--- src/rtl/uart_pkg.sv ---
// Shared types and constants for the UART transmit scheduler.
package uart_pkg;

    localparam int unsigned ADDR_W = 32;
    localparam int unsigned BAUD_W = 14;
    localparam int unsigned BYTE_W = 8;
    localparam int unsigned CTRL_W = 3;

    // Default UART register map
    localparam logic [ADDR_W-1:0] UART_DATA_ADDR = 32'h0000_0000;
    localparam logic [ADDR_W-1:0] UART_CTRL_ADDR = 32'h0000_0004;
    localparam logic [ADDR_W-1:0] UART_BAUD_ADDR = 32'h0000_000C;

    // Bit positions inside the control register
    localparam int unsigned CTRL_TX_EN_BIT    = 0;
    localparam int unsigned CTRL_TWO_STOP_BIT = 1;
    localparam int unsigned CTRL_ODD_PAR_BIT  = 2;

    typedef enum logic [2:0] {
        CFG_BAUD = 3'd0,
        CFG_CTRL = 3'd1,
        ARB      = 3'd2,
        WRITE    = 3'd3,
        GAP      = 3'd4
    } tx_sched_state_e;

    // Configuration captured from the cfg_* inputs
    typedef struct packed {
        logic [BAUD_W-1:0] baud;
        logic              two_stop;
        logic              odd_par;
    } cfg_shadow_t;

endpackage

--- src/rtl/uart_tx_sched_if.sv ---
// Requester handshake plus UART register-write bus of the scheduler.
interface uart_tx_sched_if #(
    parameter int unsigned NUM_REQ = 2
);
    logic [NUM_REQ-1:0]                  req_valid;
    logic [uart_pkg::BYTE_W*NUM_REQ-1:0] req_data;
    logic [NUM_REQ-1:0]                  req_ready;
    logic                                frame_done;
    logic [uart_pkg::ADDR_W-1:0]         addr;
    logic                                wr_en;
    logic [uart_pkg::BYTE_W-1:0]         raw_data;
    logic [uart_pkg::BAUD_W-1:0]         baud_divisor;
    logic                                Tx_en;
    logic                                Two_stop;
    logic                                Odd_parity;

    // Environment side: producers and UART
    modport master (
        output req_valid, req_data, frame_done,
        input  req_ready, addr, wr_en, raw_data, baud_divisor, Tx_en, Two_stop, Odd_parity
    );

    // Scheduler side
    modport slave (
        input  req_valid, req_data, frame_done,
        output req_ready, addr, wr_en, raw_data, baud_divisor, Tx_en, Two_stop, Odd_parity
    );
endinterface

--- src/rtl/uart_tx_sched_rr_arbiter.sv ---
// Round-robin arbiter: first asserted request at or after ptr wins.
module rr_arbiter #(
    parameter  int unsigned N     = 2,
    localparam int unsigned PTR_W = (N > 1) ? $clog2(N) : 1
) (
    input  logic [N-1:0]     req,
    input  logic [PTR_W-1:0] ptr,
    output logic [N-1:0]     grant_c,
    output logic [PTR_W-1:0] idx_c,
    output logic             any_c
);

    // Scan requesters starting at ptr, wrapping modulo N
    always_comb begin
        logic [PTR_W-1:0] j;
        grant_c = '0;
        idx_c   = '0;
        any_c   = 1'b0;
        j       = '0;
        for (int unsigned k = 0; k < N; k++) begin
            j = PTR_W'((32'(ptr) + k) % N);
            if (!any_c && req[j]) begin
                any_c      = 1'b1;
                grant_c[j] = 1'b1;
                idx_c      = j;
            end
        end
    end

endmodule

--- src/rtl/uart_tx_sched.sv ---
// Programs the UART after reset / on request and shares its Tx FIFO between requesters.
module uart_tx_sched
    import uart_pkg::*;
#(
    parameter int unsigned       NUM_REQ    = 2,
    parameter int unsigned       FIFO_DEPTH = 8,
    parameter logic [ADDR_W-1:0] DATA_ADDR  = UART_DATA_ADDR,
    parameter logic [ADDR_W-1:0] CTRL_ADDR  = UART_CTRL_ADDR,
    parameter logic [ADDR_W-1:0] BAUD_ADDR  = UART_BAUD_ADDR
) (
    input  logic              clk,
    input  logic              reset,
    uart_tx_sched_if.slave    bus,
    input  logic [BAUD_W-1:0] cfg_baud,
    input  logic              cfg_two_stop,
    input  logic              cfg_odd_par,
    input  logic              cfg_update,
    output logic              busy
);

    localparam int unsigned       PTR_W     = (NUM_REQ > 1) ? $clog2(NUM_REQ) : 1;
    localparam int unsigned       CRED_W    = $clog2(FIFO_DEPTH + 1);
    localparam logic [CRED_W-1:0] CRED_FULL = CRED_W'(FIFO_DEPTH);

    tx_sched_state_e   state_q, state_d;
    logic [CRED_W-1:0] credits_q, credits_d;
    logic [PTR_W-1:0]  rr_ptr_q, rr_ptr_d;
    logic              pend_cfg_q, pend_cfg_d;
    logic              boot_q, boot_d;
    cfg_shadow_t       shadow_q, shadow_d;

    logic [ADDR_W-1:0] addr_q, addr_d;
    logic              wr_en_q, wr_en_d;
    logic [BYTE_W-1:0] raw_data_q, raw_data_d;
    logic [BAUD_W-1:0] baud_q, baud_d;
    logic [CTRL_W-1:0] ctrl_q, ctrl_d;
    logic              busy_q, busy_d;

    logic [NUM_REQ-1:0] grant_c;
    logic [PTR_W-1:0]   win_c;
    logic               any_c;
    logic               grant_ok_c;
    logic               go_cfg_c;
    logic [NUM_REQ-1:0] req_ready_c;

    rr_arbiter #(.N(NUM_REQ)) u_arb (
        .req     (bus.req_valid),
        .ptr     (rr_ptr_q),
        .grant_c (grant_c),
        .idx_c   (win_c),
        .any_c   (any_c)
    );

    // Grant only when no reprogram is pending and the FIFO has room
    assign grant_ok_c = (state_q == ARB) && !pend_cfg_q && (credits_q != '0) && any_c;
    // Reprogram once every queued frame has left the FIFO
    assign go_cfg_c   = (state_q == ARB) && pend_cfg_q && (credits_q == CRED_FULL);

    // State register
    always_ff @(posedge clk) begin
        if (!reset) state_q <= CFG_BAUD;
        else        state_q <= state_d;
    end

    // Next-state logic
    always_comb begin
        state_d = state_q;
        unique case (state_q)
            CFG_BAUD: state_d = CFG_CTRL;
            CFG_CTRL: state_d = ARB;
            ARB: begin
                if (go_cfg_c)        state_d = CFG_BAUD;
                else if (grant_ok_c) state_d = WRITE;
            end
            WRITE:    state_d = GAP;
            GAP:      state_d = ARB;
            default:  state_d = CFG_BAUD;
        endcase
    end

    // Output and datapath next values; bus writes appear the cycle after they are decided
    always_comb begin
        addr_d      = '0;
        wr_en_d     = 1'b0;
        raw_data_d  = raw_data_q;
        baud_d      = baud_q;
        ctrl_d      = ctrl_q;
        rr_ptr_d    = rr_ptr_q;
        pend_cfg_d  = pend_cfg_q;
        boot_d      = boot_q;
        shadow_d    = shadow_q;
        credits_d   = credits_q;
        req_ready_c = '0;

        unique case (state_q)
            CFG_BAUD: begin
                addr_d  = BAUD_ADDR;
                wr_en_d = 1'b1;
                if (boot_q) begin
                    baud_d   = cfg_baud;
                    shadow_d = '{baud: cfg_baud, two_stop: cfg_two_stop, odd_par: cfg_odd_par};
                    boot_d   = 1'b0;
                end else begin
                    baud_d   = shadow_q.baud;
                end
            end
            CFG_CTRL: begin
                addr_d                    = CTRL_ADDR;
                wr_en_d                   = 1'b1;
                ctrl_d[CTRL_TX_EN_BIT]    = 1'b1;
                ctrl_d[CTRL_TWO_STOP_BIT] = shadow_q.two_stop;
                ctrl_d[CTRL_ODD_PAR_BIT]  = shadow_q.odd_par;
            end
            ARB: begin
                if (go_cfg_c) begin
                    pend_cfg_d = 1'b0;
                end else if (grant_ok_c) begin
                    req_ready_c = grant_c;
                    addr_d      = DATA_ADDR;
                    wr_en_d     = 1'b1;
                    for (int unsigned i = 0; i < NUM_REQ; i++) begin
                        if (grant_c[i]) raw_data_d = bus.req_data[i*BYTE_W +: BYTE_W];
                    end
                    rr_ptr_d = (win_c == PTR_W'(NUM_REQ - 1)) ? '0 : win_c + PTR_W'(1);
                end
            end
            default: ;
        endcase

        // Credit accounting: a write and a returned frame in the same cycle cancel out
        if ((state_q == WRITE) && !bus.frame_done) begin
            credits_d = credits_q - CRED_W'(1);
        end else if ((state_q != WRITE) && bus.frame_done && (credits_q != CRED_FULL)) begin
            credits_d = credits_q + CRED_W'(1);
        end

        if (cfg_update) begin
            pend_cfg_d = 1'b1;
            shadow_d   = '{baud: cfg_baud, two_stop: cfg_two_stop, odd_par: cfg_odd_par};
        end

        busy_d = !((state_d == ARB) && (credits_d == CRED_FULL));
    end

    // Datapath and output registers
    always_ff @(posedge clk) begin
        if (!reset) begin
            credits_q  <= CRED_FULL;
            rr_ptr_q   <= '0;
            pend_cfg_q <= 1'b0;
            boot_q     <= 1'b1;
            shadow_q   <= '0;
            addr_q     <= '0;
            wr_en_q    <= 1'b0;
            raw_data_q <= '0;
            baud_q     <= '0;
            ctrl_q     <= '0;
            busy_q     <= 1'b0;
        end else begin
            credits_q  <= credits_d;
            rr_ptr_q   <= rr_ptr_d;
            pend_cfg_q <= pend_cfg_d;
            boot_q     <= boot_d;
            shadow_q   <= shadow_d;
            addr_q     <= addr_d;
            wr_en_q    <= wr_en_d;
            raw_data_q <= raw_data_d;
            baud_q     <= baud_d;
            ctrl_q     <= ctrl_d;
            busy_q     <= busy_d;
        end
    end

    assign bus.req_ready    = req_ready_c;
    assign bus.addr         = addr_q;
    assign bus.wr_en        = wr_en_q;
    assign bus.raw_data     = raw_data_q;
    assign bus.baud_divisor = baud_q;
    assign bus.Tx_en        = ctrl_q[CTRL_TX_EN_BIT];
    assign bus.Two_stop     = ctrl_q[CTRL_TWO_STOP_BIT];
    assign bus.Odd_parity   = ctrl_q[CTRL_ODD_PAR_BIT];
    assign busy             = busy_q;

endmodule

--- src/flat_wrapper.sv ---
// flat-port wrapper written by rule: the top's interface ports become plain ports
module uart_tx_sched_flat import uart_pkg::*;
#(
    parameter int unsigned       NUM_REQ    = 2,
    parameter int unsigned       FIFO_DEPTH = 8,
    parameter logic [ADDR_W-1:0] DATA_ADDR  = UART_DATA_ADDR,
    parameter logic [ADDR_W-1:0] CTRL_ADDR  = UART_CTRL_ADDR,
    parameter logic [ADDR_W-1:0] BAUD_ADDR  = UART_BAUD_ADDR
)
  (clk, reset, cfg_baud, cfg_two_stop, cfg_odd_par, cfg_update, busy, bus_req_valid, bus_req_data, bus_frame_done, bus_req_ready, bus_addr, bus_wr_en, bus_raw_data, bus_baud_divisor, bus_Tx_en, bus_Two_stop, bus_Odd_parity);
  uart_tx_sched_if #(.NUM_REQ(NUM_REQ)) bus_i ();
  input  logic clk;
  input  logic reset;
  input  logic [BAUD_W-1:0] cfg_baud;
  input  logic cfg_two_stop;
  input  logic cfg_odd_par;
  input  logic cfg_update;
  output logic busy;
  input wire logic [$bits(bus_i.req_valid)-1:0] bus_req_valid;
  input wire logic [$bits(bus_i.req_data)-1:0] bus_req_data;
  input wire logic [$bits(bus_i.frame_done)-1:0] bus_frame_done;
  output wire logic [$bits(bus_i.req_ready)-1:0] bus_req_ready;
  output wire logic [$bits(bus_i.addr)-1:0] bus_addr;
  output wire logic [$bits(bus_i.wr_en)-1:0] bus_wr_en;
  output wire logic [$bits(bus_i.raw_data)-1:0] bus_raw_data;
  output wire logic [$bits(bus_i.baud_divisor)-1:0] bus_baud_divisor;
  output wire logic [$bits(bus_i.Tx_en)-1:0] bus_Tx_en;
  output wire logic [$bits(bus_i.Two_stop)-1:0] bus_Two_stop;
  output wire logic [$bits(bus_i.Odd_parity)-1:0] bus_Odd_parity;
  assign bus_i.req_valid = bus_req_valid;
  assign bus_i.req_data = bus_req_data;
  assign bus_i.frame_done = bus_frame_done;
  assign bus_req_ready = bus_i.req_ready;
  assign bus_addr = bus_i.addr;
  assign bus_wr_en = bus_i.wr_en;
  assign bus_raw_data = bus_i.raw_data;
  assign bus_baud_divisor = bus_i.baud_divisor;
  assign bus_Tx_en = bus_i.Tx_en;
  assign bus_Two_stop = bus_i.Two_stop;
  assign bus_Odd_parity = bus_i.Odd_parity;
  uart_tx_sched #(.NUM_REQ(NUM_REQ), .FIFO_DEPTH(FIFO_DEPTH), .DATA_ADDR(DATA_ADDR), .CTRL_ADDR(CTRL_ADDR), .BAUD_ADDR(BAUD_ADDR)) u_core (.clk(clk), .reset(reset), .bus(bus_i), .cfg_baud(cfg_baud), .cfg_two_stop(cfg_two_stop), .cfg_odd_par(cfg_odd_par), .cfg_update(cfg_update), .busy(busy));
endmodule
--- config.mk ---
export PLATFORM = ihp-sg13g2
export DESIGN_NAME = uart_tx_sched_flat
export DESIGN_NICKNAME = d
export VERILOG_FILES = /design/src/rtl/uart_pkg.sv /design/src/rtl/uart_tx_sched_if.sv /design/src/rtl/uart_tx_sched_rr_arbiter.sv /design/src/rtl/uart_tx_sched.sv /design/src/flat_wrapper.sv
export SDC_FILE = /design/constraint.sdc
export NUM_CORES = 1
export LEC_CHECK = 0
export BUFFER_PORTS_ARGS = -buffer_cell sg13g2_buf_2
export CELL_PAD_IN_SITES_DETAIL_PLACEMENT = 0
export CELL_PAD_IN_SITES_GLOBAL_PLACEMENT = 1
export CORE_ASPECT_RATIO = 0.6
export CORE_MARGIN = 30
export CORE_UTILIZATION = 40
export DETAILED_ROUTE_END_ITERATION = 16
export GPL_TIMING_DRIVEN = 1
export MAX_ROUTING_LAYER = Metal4
export PLACE_DENSITY = 0.85
export SLEW_MARGIN = 10
export SYNTH_ARGS = -nofsm -noshare
export SYNTH_HDL_FRONTEND = slang
export SYNTH_HIERARCHICAL = 1
export SYNTH_SLANG_ARGS = --single-unit
--- constraint.sdc ---
create_clock -name clk -period 2.1 [get_ports clk]
set_clock_uncertainty 0.2 [all_clocks]
set_input_delay 0 -clock clk [delete_from_list [all_inputs] [get_ports clk]]
set_output_delay 0 -clock clk [all_outputs]
set_load 0.1 [all_outputs]
### Word level (Yosys, flattened, before mapping)

Index checks and enable logic that the tools add are counted.

* flip-flop bits (word level): 85
* output and inout bits: 61
* word-level logic and storage cells: 98
* input bits: 38

* muxes and demuxes: 36
* order comparisons: 4
* reductions and logical operators: 29
* bitwise gates (word level): 2
* add/sub/neg operators: 4
* equality and inequality tests: 9

Operators by type and width (number)
* 2-to-1 mux 16 bit: 3
* 2-to-1 mux 1 bit: 16
* 2-to-1 mux 8 bit: 2
* 2-to-1 mux 14 bit: 1
* logical AND 1 bit: 12
* one-hot mux 3 bit (4 select lines): 1
* 2-to-1 mux 2 bit: 5
* nonzero test 2 bit: 5
* == test 3 x 2 -> 1 bit (second input constant): 3
* == test 4 bit (second input constant): 2
* 2-to-1 mux 4 bit: 2
* one-hot mux 4 bit (2 select lines): 1
* 2-to-1 mux 3 bit: 2
* adder 4 x 1 -> 4 bit (second input constant): 1
* zero test 1 bit: 4
* < comparator 1 x 2 -> 1 bit (second input constant): 2
* != test 4 bit (second input constant): 1
* AND reduction 2 bit: 2
* AND reduction 4 bit: 1
* nonzero test 4 bit: 1
* OR reduction 2 bit: 2
* subtractor 4 x 1 -> 4 bit (second input constant): 1
* == test 3 x 1 -> 1 bit (second input constant): 1
* == test 3 bit (second input constant): 1
* other kinds (9): 12

### Depth between registers and ports, before layout

Gate-level depths: netlist of run 1.

* word-level depth: 13
* gate-level depth with buffers: 8
* gate-level depth less buffers: 6

### Modules after synthesis

The synthesis of run 1 kept the hierarchy.

By module, submodules not included
* uart_tx_sched: sequential area each 2694.4 µm², area an instance 5105.6 µm², cells each 330, times used 1
* rr_arbiter: sequential area each 0.0 µm², area an instance 49.0 µm², cells each 6, times used 1

### Worst setup path before layout of run 1

OpenSTA, ideal clock, no wires.

* kind: register to register
* start: register u_core.rr_ptr_q
* end: register u_core.raw_data_q[6] (netlist: u_core/bus.raw_data[6])
* buffers on the path: 3
* setup slack: 0.660 ns
* stages on the path, launching flop included: 9
* data required time: 1.774 ns
* clock period less this slack: 1.440 ns
* data arrival time: 1.114 ns
* library setup time: 0.126 ns
* cell sequence: dfrbpq_1 -> nand2b_1 -> and2_1 -> buf_1 -> buf_1 -> o21ai_1 -> buf_4 -> nor2b_1 -> nor3_2

* word-level cells in the longest chain between the ends: 9
* elaborated cells on any way between the ends: 26
* classes of those cells: 1 x add/sub; 4 x order compare; 13 x mux; 1 x bitwise; 7 x reduce/logical

RTL lines
* from (decl): line uart_tx_sched.sv:27 `logic [PTR_W-1:0] rr_ptr_q, rr_ptr_d;`
* from (signal assigned): line uart_tx_sched.sv:161 `rr_ptr_q <= rr_ptr_d;`
* adder 1 bit, or another cell as far along: line uart_tx_sched_rr_arbiter.sv:21 `j = PTR_W'((32'(ptr) + k) % N);`
* < comparator 1 x 2 -> 1 bit (implied by the code), or another cell as far along: line uart_tx_sched_rr_arbiter.sv:24 `grant_c[j] = 1'b1;`
* logical AND 1 bit (implied by the code) / 2-to-1 mux 1 bit (equally long branches): line uart_tx_sched_rr_arbiter.sv:24
* 2-to-1 mux 1 bit (implied by the code) / demux 1 bit (select 1 bit) (equally long branches): line uart_tx_sched_rr_arbiter.sv:24
* demux 1 bit (select 1 bit) / 2-to-1 mux 2 bit (equally long branches): line uart_tx_sched_rr_arbiter.sv:24, uart_tx_sched_rr_arbiter.sv:22
* bitwise OR 2 bit (no line)
* 2-to-1 mux 2 bit *: line uart_tx_sched_rr_arbiter.sv:22 `if (!any_c && req[j]) begin`
* named net u_core.grant_c[1]: line uart_tx_sched.sv:39 `logic [NUM_REQ-1:0] grant_c;`
* nonzero test 2 bit (no line)
* AND reduction 4 bit (no line)
* to (signal assigned): line uart_tx_sched.sv:167 `raw_data_q <= raw_data_d;`
* to (decl): line uart_tx_sched.sv:34 `logic [BYTE_W-1:0] raw_data_q, raw_data_d;`

Mark *: on every way through the listed nets, which the timed path passes. The rest lies on a longest branch. The select of a mux whose other input is x is not followed.
A chain may end at the register's enable or synchronous reset.

### Worst setup path in the final report of run 1

* start: register u_core.rr_ptr_q
* end: register u_core.raw_data_q[6] (netlist: u_core/bus.raw_data[6])

* word-level cells in the longest chain between the ends: 9
* elaborated cells on any way between the ends: 26
* classes of those cells: 1 x add/sub; 4 x order compare; 13 x mux; 1 x bitwise; 7 x reduce/logical

RTL lines (line)
* adder 1 bit, or another cell as far along: uart_tx_sched_rr_arbiter.sv:21
* < comparator 1 x 2 -> 1 bit (implied by the code), or another cell as far along: uart_tx_sched_rr_arbiter.sv:24
* logical AND 1 bit (implied by the code) / 2-to-1 mux 1 bit (equally long branches): uart_tx_sched_rr_arbiter.sv:24
* 2-to-1 mux 1 bit (implied by the code) / demux 1 bit (select 1 bit) (equally long branches): uart_tx_sched_rr_arbiter.sv:24
* demux 1 bit (select 1 bit) / 2-to-1 mux 2 bit (equally long branches): uart_tx_sched_rr_arbiter.sv:24, uart_tx_sched_rr_arbiter.sv:22
* bitwise OR 2 bit (no line)
* 2-to-1 mux 2 bit: uart_tx_sched_rr_arbiter.sv:22
* nonzero test 2 bit (no line)
* AND reduction 4 bit (no line)

Parallel ways exist; a longest one is shown, timed or not. The select of a mux whose other input is x is not followed.

==> results.sh, run 1 <==
export IMPL_status="finished, final reports clean"
export IMPL_period_needed_ns=1.661
export IMPL_tritoncts="built"
export IMPL_combPwrFrac=0.288
export IMPL_die_height_um=147.9
export IMPL_yosysMostFrequentCell="dfrbpq_1"
export IMPL_die_area_um2=30560
export IMPL_required_ns=1.96
export IMPL_wl_per_cell_um=23.44
export IMPL_cts_buffer_depth=2
export IMPL_dp_cells=461
export IMPL_path_max_fanout=8
export IMPL_post_cts_resized=0
export IMPL_fanout_violations=0
export IMPL_area_growth_pct=35.30
export IMPL_cpPeakStageDelay_ns=0.38
export IMPL_vias=2472
export IMPL_switching_share=0.3061
export IMPL_synth_flop_cell="dfrbpq_1"
export IMPL_finalSetupViolations=0
export IMPL_fin_cells=507
export IMPL_ys_types=28
export IMPL_avgSynthCellArea_um2=15.34
export IMPL_fmaxAchievable_mhz=602.2
export IMPL_antenna_found_initial=0
export IMPL_drive_above_1_share=0.1677
export IMPL_final_nets=546
export IMPL_worstSkewPairLatency_ns=0.18
export IMPL_path_class="flip-flop to flip-flop"
export IMPL_grt_usage=0.07272
export IMPL_slew_violations=0
export IMPL_drv_cap=0
export IMPL_core_um2=12690
export IMPL_worstSetupEndpointType="flip-flop"
export IMPL_clock_root_buffer="buf_8"
export IMPL_arrival_ns=1.52
export IMPL_grt_pass1_vias=2685
export IMPL_first_pass_iters=4
export IMPL_post_synth_top_area_fraction=0.5227
export IMPL_start_util=0.4063
export IMPL_fill_cells=737
export IMPL_drc_errors=0
export IMPL_ir_drop_mv=4.576
export IMPL_grt_pass1_wl_um=17870
export IMPL_antenna_left=0
export IMPL_clock_sinks=55
export IMPL_internal_power_mw=2.155
export IMPL_hpwl_um=9476
export IMPL_grt_max_degree=9
export IMPL_cellPowerDensity_nw_per_um2=445.3
export IMPL_io_buffers=68
export IMPL_leakage_nw=392.0
export IMPL_synthTopCellsByArea="dfrbpq_1, nand2_1, buf_1"
export IMPL_worst_pin_slew_ns=0.3214
export IMPL_routed_via_density=4.876
export IMPL_slowest_stage="dlygate4sd3_1"
export IMPL_synth_top_area_cell="dfrbpq_1"
export IMPL_p_clk_frac=0.182
export IMPL_tns_ns=0
export IMPL_wirelength_um=11880
export IMPL_rsz0062_at_grt="false"
export IMPL_p_sw_mw=0.9507
export IMPL_rows=23
export IMPL_synth_yosys_seq_area_share=0.5227
export IMPL_drt_iter0_markers=90
export IMPL_syn_area_um2=5155
export IMPL_hold_class="input pin to flip-flop"
export IMPL_synthTopCellsByCount="dfrbpq_1, nand2_1, buf_1, nor2_1, a21oi_1"
export IMPL_fin_crit_sh=0.7907
export IMPL_yosysWarnings=5
export IMPL_hold_violations=0
export IMPL_diodes=0
export IMPL_max_slew_margin=0.8718
export IMPL_die_w_um=206.6
export IMPL_numCtsBuffers=9
export IMPL_ys_ff_latch=55
export IMPL_io_pins=99
export IMPL_startpoint_type="flip-flop"
export IMPL_sequentialPowerShare=0.530
export IMPL_cts_max_level=3
export IMPL_nWellTaps=0
export IMPL_synthCells=336
export IMPL_gp_congestion=0.6600
export IMPL_cts_setup_buffers=0
export IMPL_overflow=0
export IMPL_crit_chain="nand2b_1 -> and2_1 -> buf_1 -> mux2_1 -> dlygate4sd3_1 -> nor2_1 -> nor3_2"
export IMPL_clkTransAtPathRegs_ns=0.03
[worst max-delay path, delay by kind of cell, from the launching register on]
family        cells  cell delay, ns
simple gates      4            0.32
flops             1            0.20
mux               1            0.21
buf+inv           2            0.60
[metrics by stage]
step | worst slack (ns) | cell area (um^2) | total power, mW | hold slack [ns] | utilization
3_3_place_gp | 0.5744 | 6169 | 2.497 | -0.01139 | 0.4863
4_1_cts | 0.4230 | 6975 | 3.128 | 0.008749 | 0.5498
6_report | 0.4394 | 6975 | 3.106 | 0.01826 | 0.5498
5_1_grt | 0.3449 | 6975 | 3.236 | 0.04407 | 0.5498
3_5_place_dp | 0.4910 | 6169 | 2.508 | -0.01404 | 0.4863
2_1_floorplan | 0.6604 | 5757 | 2.336 | -0.1357 | -
[sequential cells by signal, summed over array words and instances (netlist names)]
signal,flops
u_core/shadow_q,16
u_core/bus.baud_divisor,14
u_core/bus.raw_data,8
u_core/credits_q,4
u_core/ctrl_q,3
u_core/state_q,3
u_core/bus.addr,2
u_core/boot_q,1
u_core/bus.wr_en,1
u_core/busy,1
u_core/pend_cfg_q,1
u_core/rr_ptr_q,1
[area by class of cell]
class / count / area (um^2) / share of cell area
clock buffers: 9 / 212.3 / 0.03044
clock inverters: 1 / 5.443 / 0.0007804
inverters: 8 / 43.55 / 0.006243
multi-input cells: 222 / 2023 / 0.2901
flip-flops and latches: 55 / 2694 / 0.3863
tie cells: 85 / 616.9 / 0.08845
repair buffers: 127 / 1379 / 0.1977
[final timing paths]
kind | start | endpoint | slack, ns | depth (start not counted)
max | u_core/rr_ptr_q | u_core/bus.raw_data[6] | 0.44 | 7
min | bus_req_valid[0] | u_core/rr_ptr_q | 0.02 | 6
max reg2reg | u_core/rr_ptr_q | u_core/bus.raw_data[6] | 0.44 | 7
min reg2reg | u_core/shadow_q[0] | u_core/ctrl_q[2] | 0.10 | 2
[metal layers]
layer   GRT usage  vias up  routed length, um
Metal1          -     1369                  -
Metal2     0.1230     1072               6256
Metal3    0.09031       31               5469
Metal4          0        0                156
Metal5          -        -                  0
[cell usage in the layout, fill, tap and decap left out, drive strengths merged]
master | synthesis | final
buf | 49 | 100
dfrbpq | 55 | 55
tiehi | 1 | 55
nand2 | 51 | 51
dlygate4sd3 | 0 | 36
nor2 | 33 | 33
tielo | 1 | 30
a21oi | 24 | 24
o21ai | 21 | 21
nand2b | 19 | 19
nand3 | 18 | 18
nor3 | 13 | 13
nor2b | 11 | 11
inv | 8 | 9
mux2 | 9 | 9
and2 | 7 | 7
a22oi | 3 | 3
xor2 | 3 | 3
nand3b | 2 | 2
and3 | 2 | 2
or2 | 2 | 2
nor4 | 2 | 2
a221oi | 1 | 1
a21o | 1 | 1
[power groups by stage]
| stage | logic (mW) | clock network, mW | registers, mW |
|---|---|---|---|
| 6_report | 0.894 | 0.565 | 1.65 |
| 2_1_floorplan | 0.403 | 0 | 1.93 |
| 4_1_cts | 0.894 | 0.586 | 1.65 |
| 3_5_place_dp | 0.846 | 0 | 1.66 |
| 5_1_grt | 0.958 | 0.619 | 1.66 |
| 3_3_place_gp | 0.839 | 0 | 1.66 |
[cell families (layout without fill, tap and decap cells)]
family / count (synthesis) / count (layout) / synth area share
DFF: 55 / 55 / 0.5227
xor gates and xnor gates: 3 / 3 / 0.008448
AOI/OAI and AO/OA: 50 / 50 / 0.09079
and+or+nand+nor: 160 / 160 / 0.2615
other: 2 / 85 / 0.002816
muxes: 9 / 9 / 0.03168
buffers and inverters: 57 / 145 / 0.08202
[repair_timing]
action	CTS	global route
hold buffers	36	0
endpoints found under the hold margin	50	0
setup endpoints to repair	0	0
Power figures use the tool's default switching activity.
==> inputs of run 2 (changes only) <==
--- a/config.mk
+++ b/config.mk
@@ -10,11 +10,11 @@
 export CELL_PAD_IN_SITES_GLOBAL_PLACEMENT = 1
 export CORE_ASPECT_RATIO = 0.6
 export CORE_MARGIN = 30
-export CORE_UTILIZATION = 40
+export CORE_UTILIZATION = 36
 export DETAILED_ROUTE_END_ITERATION = 16
 export GPL_TIMING_DRIVEN = 1
 export MAX_ROUTING_LAYER = Metal4
-export PLACE_DENSITY = 0.85
+export PLACE_DENSITY = 0.81
 export SLEW_MARGIN = 10
 export SYNTH_ARGS = -nofsm -noshare
 export SYNTH_HDL_FRONTEND = slang
==> constraint.sdc (replaced) <==
create_clock -name clk -period 1.4 [get_ports clk]
set_clock_uncertainty 0.2 [all_clocks]
set_input_delay 0 -clock clk [delete_from_list [all_inputs] [get_ports clk]]
set_output_delay 0 -clock clk [all_outputs]
set_load 0.1 [all_outputs]
==> run 2 against run 1 <==
  * Sequential power up 50%
  * Worst setup slack lost 0.35 ns
  * Core utilization decreased by 4.2 points
  * Fmax rose by 27%
  * Power grew 51%
  * Die area grew 7.2%
  * Critical path depth fell by 1
  * Register-to-register slack lost 0.35 ns
  * Routed wire length up 2.3%
  * Highest routed layer unchanged
==> results.sh, run 2 (synthesized netlist as in run 1, its figures left out) <==
export IMPL_grt_max_degree=9
export IMPL_timing_rr_end="u_core/busy"
export IMPL_fanout_violations=0
export IMPL_clkTransAtPathRegs_ns=0.03
export IMPL_placed_cell_area_um2=6254
export IMPL_clock_sinks=55
export IMPL_reg2reg_from="u_core/state_q[0]"
export IMPL_top_register="u_core/shadow_q"
export IMPL_wirelength_um=12160
export IMPL_final_util=0.5074
export IMPL_path_class="flip-flop to flip-flop"
export IMPL_worst_pin_slew_ns=0.2366
export IMPL_worstSkewPairLatency_ns=0.18
export IMPL_clock_root_buffer="buf_8"
export IMPL_rsz0062_at_grt="true"
export IMPL_period_needed_ns=1.311
export IMPL_hold_path_startpoint="bus_req_valid[0]"
export IMPL_slew_violations=0
export IMPL_antenna_left=0
export IMPL_startpoint_type="flip-flop"
export IMPL_sequentialPowerShare=0.527
export IMPL_hold_class="input pin to flip-flop"
export IMPL_p_clk_frac=0.181
export IMPL_grt_pass1_vias=2770
export IMPL_switching_share=0.3069
export IMPL_fmaxAchievable_mhz=762.9
export IMPL_first_pass_iters=4
export IMPL_die_w_um=214.5
export IMPL_final_nets=558
export IMPL_area_growth_pct=37.59
export IMPL_arrival_ns=1.17
export IMPL_leakage_nw=463.6
export IMPL_core_um2=13980
export IMPL_gp_congestion=0.6182
export IMPL_rows=24
export IMPL_holdPathStages=6
export IMPL_io_buffers=68
export IMPL_hold_violations=0
export IMPL_final_common_cell="buf_2"
export IMPL_drv_cap=0
export IMPL_tns_ns=0
export IMPL_tritoncts="built"
export IMPL_wl_per_cell_um=23.42
export IMPL_routed_via_density=4.882
export IMPL_worstSetupEndpointType="flip-flop"
export IMPL_power_mw=4.684
export IMPL_path_max_fanout=8
export IMPL_final_cell_mix="buf_2, tiehi, dfrbpq_1"
export IMPL_final_cell_area_um2=7092
export IMPL_die_height_um=152.7
export IMPL_io_pins=99
export IMPL_drive_above_1_share=0.1696
export IMPL_finalSetupViolations=0
export IMPL_p_sw_mw=1.437
export IMPL_largest_reg_flops=16
export IMPL_antenna_found_initial=0
export IMPL_cellPowerDensity_nw_per_um2=660.4
export IMPL_r2r_slack_ns=0.09
export IMPL_fin_crit_sh=0.9363
export IMPL_cts_buffer_depth=2
export IMPL_nWellTaps=0
export IMPL_min_to="u_core/bus.raw_data[5]"
export IMPL_grt_usage=0.06997
export IMPL_start_util=0.3688
export IMPL_status="finished, final reports clean"
export IMPL_ir_drop_mv=13.65
export IMPL_numCtsBuffers=9
export IMPL_die_area_um2=32750
export IMPL_drc_errors=0
export IMPL_diodes=0
export IMPL_internal_power_mw=3.246
export IMPL_overflow=0
export IMPL_drt_iter0_markers=116
export IMPL_combPwrFrac=0.292
export IMPL_max_slew_margin=0.9056
export IMPL_required_ns=1.26
export IMPL_rr_worst_depth=6
export IMPL_hpwl_um=9771
export IMPL_grt_pass1_wl_um=18600
export IMPL_vias=2534
export IMPL_cts_max_level=3
[run 2: cell count changes in the layout (fill, tap and decap cells not counted)]
cell           previous run  this run
buf_1                    19        28
buf_2                    72        71
dlygate4sd3_1            36        37
buf_4                     0         3
dfrbpq_1                 55        54
dfrbpq_2                  0         1
[run 2: what timing repair did]
action                                  in CTS  in global routing
hold buffers                                37                  0
resized for setup                            2                  3
setup buffers                                0                  0
hold endpoints to repair                    50                  0
endpoints found under the setup margin       2                  7
pin swaps                                    0                  1
[run 2: worst max-delay path: stages, from the launching register on]
cell and delay, ns:
dfrbpq_1 0.23, nand3b_1 0.13, buf_2 0.14, mux2_1 0.17, nand3b_1 0.10, a22oi_1 0.13
a21oi_1 0.08
[run 2: per-layer routing]
metal | GRT usage | vias to the layer above | routed length [um]
Metal5 | - | - | 0
Metal4 | 0 | 0 | 134
Metal3 | 0.08277 | 21 | 5146
Metal2 | 0.1240 | 1115 | 6874
Metal1 | - | 1398 | -
[run 2: how the worst max path moves through the flow]
stage | cells past startpoint | startpoint | slack, ns | endpoint
after floorplan | 7 | u_core/state_q[0] | 0.02 | u_core/bus.raw_data[6]
after global placement | 6 | u_core/state_q[1] | 0.1 | u_core/busy
after detailed placement | 6 | u_core/state_q[1] | 0.09 | u_core/busy
after CTS | 5 | u_core/state_q[2] | 0.04 | bus_req_ready[0]
after global routing | 6 | u_core/state_q[0] | -0.008 | u_core/busy
final | 6 | u_core/state_q[0] | 0.09 | u_core/busy
[run 2: final cells by class]
class | instances | area, um^2
clock buffer | 9 | 212.3
clock inverter | 1 | 5.443
fill | 849 | 6886
inverter | 8 | 43.55
multi-input combinational | 222 | 2023
sequential | 55 | 2696
tie | 85 | 616.9
timing repair buffer | 139 | 1495
[run 2: per-stage QoR]
stage / worst slack, ns / hold slack (ns) / instances
after floorplan: 0.01944 / -0.1357 / 419
after global placement: 0.09702 / -0.01226 / 472
after detailed placement: 0.09335 / -0.01367 / 472
after CTS: 0.04214 / 0.01035 / 519
after global routing: -0.008387 / 0.04456 / 519
final: 0.08913 / 0.04042 / 519
[run 2: power groups by stage]
| stage | clock, mW | sequential, mW | combinational [mW] |
|---|---|---|---|
| after floorplan | 0 | 2.90 | 0.605 |
| after global placement | 0 | 2.48 | 1.29 |
| after detailed placement | 0 | 2.49 | 1.30 |
| after CTS | 0.877 | 2.47 | 1.37 |
| after global routing | 0.927 | 2.49 | 1.47 |
| final | 0.847 | 2.47 | 1.37 |
==> inputs of run 3 (changes only) <==
--- a/config.mk
+++ b/config.mk
@@ -14,7 +14,7 @@
 export DETAILED_ROUTE_END_ITERATION = 16
 export GPL_TIMING_DRIVEN = 1
 export MAX_ROUTING_LAYER = Metal4
-export PLACE_DENSITY = 0.81
+export PLACE_DENSITY = 0.89
 export SLEW_MARGIN = 10
 export SYNTH_ARGS = -nofsm -noshare
 export SYNTH_HDL_FRONTEND = slang
==> run 3 against run 2 <==
  * First-iteration DRC count down 22%
  * Cell count down 0.96%
  * Worst setup slack worse by 0.0086 ns
  * Routed wire length down 1.1%
  * Fmax down 0.65%
  * Clock-buffer cell count unchanged
  * Die area unchanged
  * Register-to-register slack about the same
  * Via count down 0.28%
  * Power about the same
  * Critical path type unchanged
==> results.sh, run 3 (synthesized netlist as in run 1, its figures left out) <==
export IMPL_drive_above_1_share=0.1829
export IMPL_finalSetupViolations=0
export IMPL_rows=24
export IMPL_multi_input_area_um2=2041
export IMPL_io_buffers=68
export IMPL_routed_via_density=4.916
export IMPL_timing_final_ws_setup_ns=0.08051
export IMPL_hold_path_startpoint="bus_req_valid[0]"
export IMPL_grt_pass1_vias=2678
export IMPL_switching_share=0.3052
export IMPL_p_clk_frac=0.179
export IMPL_final_nets=553
export IMPL_timing_rr_end="u_core/busy"
export IMPL_numCtsBuffers=9
export IMPL_start_util=0.3688
export IMPL_status="finished, final reports clean"
export IMPL_tritoncts="built"
export IMPL_io_pins=99
export IMPL_diodes=0
export IMPL_startpoint_type="flip-flop"
export IMPL_hold_class="input pin to flip-flop"
export IMPL_grt_max_degree=9
export IMPL_clock_root_buffer="buf_8"
export IMPL_antenna_left=0
export IMPL_largest_reg_flops=16
export IMPL_grt_usage=0.06724
export IMPL_max_slew_margin=0.9087
export IMPL_antenna_found_initial=0
export IMPL_hpwl_um=9674
export IMPL_arrival_ns=1.16
export IMPL_wirelength_um=12020
export IMPL_wl_per_cell_um=23.39
export IMPL_rr_worst_depth=5
export IMPL_drc_errors=0
export IMPL_worstSkewPairLatency_ns=0.18
export IMPL_core_um2=13980
export IMPL_sequentialPowerShare=0.528
export IMPL_worstSetupEndpointType="flip-flop"
export IMPL_crit_chain="nor2b_1 -> nand3_1 -> a221oi_1 -> nor3_1 -> a21oi_1"
export IMPL_vias=2527
export IMPL_slew_violations=0
export IMPL_internal_power_mw=3.253
export IMPL_required_ns=1.24
export IMPL_fill_cells=843
export IMPL_cts_max_level=3
export IMPL_p_sw_mw=1.430
export IMPL_ff_latch_area_um2=2696
export IMPL_die_height_um=152.7
export IMPL_nWellTaps=0
export IMPL_final_common_cell="buf_2"
export IMPL_power_mw=4.684
export IMPL_drv_cap=0
export IMPL_fanout_violations=0
export IMPL_grt_pass1_wl_um=17950
export IMPL_final_cell_mix="buf_2, tiehi, dfrbpq_1"
export IMPL_leakage_nw=464.2
export IMPL_gp_congestion=0.6091
export IMPL_fin_crit_sh=0.9425
export IMPL_r2r_slack_ns=0.08
export IMPL_fmaxAchievable_mhz=757.9
export IMPL_first_pass_iters=4
export IMPL_die_area_um2=32750
export IMPL_clkTransAtPathRegs_ns=0.03
export IMPL_cts_buffer_depth=2
export IMPL_tns_ns=0
export IMPL_cpPeakStageDelay_ns=0.25
export IMPL_path_max_fanout=5
export IMPL_pre_cts_slack_ns=0.01414
export IMPL_holdPathStages=6
export IMPL_path_class="flip-flop to flip-flop"
export IMPL_cellPowerDensity_nw_per_um2=660.7
export IMPL_slowest_stage="nor2b_1"
export IMPL_combPwrFrac=0.293
export IMPL_period_needed_ns=1.319
export IMPL_reg2reg_from="u_core/credits_q[3]"
export IMPL_hold_slack_ns=0.03708
export IMPL_ir_drop_mv=6.086
export IMPL_rsz0062_at_grt="false"
export IMPL_clock_sinks=55
export IMPL_min_to="u_core/rr_ptr_q"
export IMPL_hold_violations=0
export IMPL_overflow=0
export IMPL_top_register="u_core/shadow_q"
export IMPL_area_growth_pct=37.52
export IMPL_cts_setup_buffers=0
export IMPL_worst_pin_slew_ns=0.2290
export IMPL_die_w_um=214.5
export IMPL_drt_iter0_markers=90
==> run 3: worst max path at each step <==
stage / startpoint / to / cells after the start
2_1_floorplan: u_core/state_q[0] / u_core/bus.raw_data[6] / 7
3_3_place_gp: u_core/state_q[2] / u_core/bus.baud_divisor[7] / 7
3_5_place_dp: u_core/state_q[2] / u_core/bus.baud_divisor[8] / 7
4_1_cts: u_core/credits_q[2] / bus_req_ready[1] / 5
5_1_grt: u_core/state_q[1] / u_core/busy / 6
6_report: u_core/credits_q[3] / u_core/busy / 5
==> run 3: worst max-delay path, delay by kind of cell, from the launching register on <==
family           cells  cell delay, ns
AND/OR/NAND/NOR      3            0.47
AO/OA/AOI/OAI        2            0.28
flip-flops           1            0.23
==> run 3: through the flow <==
stage / area [um^2] / std cells / utilization
2_1_floorplan: 5759 / 419 / -
3_3_place_gp: 6249 / 468 / 0.4470
3_5_place_dp: 6249 / 468 / 0.4470
4_1_cts: 7067 / 514 / 0.5056
5_1_grt: 7089 / 514 / 0.5071
6_report: 7089 / 514 / 0.5071
==> run 3: cell type report <==
cell class | count | area share
Clock inverter | 1 | 0.0007679
Timing Repair Buffer | 134 | 0.2078
Clock buffer | 9 | 0.02995
Tie cell | 85 | 0.08702
Inverter | 8 | 0.006143
Sequential cell | 55 | 0.3803
Multi-Input combinational cell | 222 | 0.2879
==> run 3: per-layer routing <==
layer | wire length [um] | vias to the layer above | share of wire | GRT usage
Metal5 | 0 | - | 0 | -
Metal3 | 5157 | 50 | 0.43 | 0.07832
Metal1 | - | 1390 | - | -
Metal2 | 6643 | 1087 | 0.55 | 0.1207
Metal4 | 221 | 0 | 0.018 | 0
==> run 3: power by group through the flow <==
stage | logic, mW | registers (mW) | clock network [mW]
final | 1.37 | 2.47 | 0.840
after global routing | 1.47 | 2.49 | 0.914
after CTS | 1.38 | 2.47 | 0.868
after detailed placement | 1.31 | 2.49 | 0
after global placement | 1.29 | 2.48 | 0
after floorplan | 0.605 | 2.90 | 0
==> run 3: repair_timing <==
item,CTS,global route
hold buffers,36,0
endpoints found under the hold margin,48,0
gates resized for setup,3,4
endpoints found under the setup margin,3,15
pin swaps,0,1
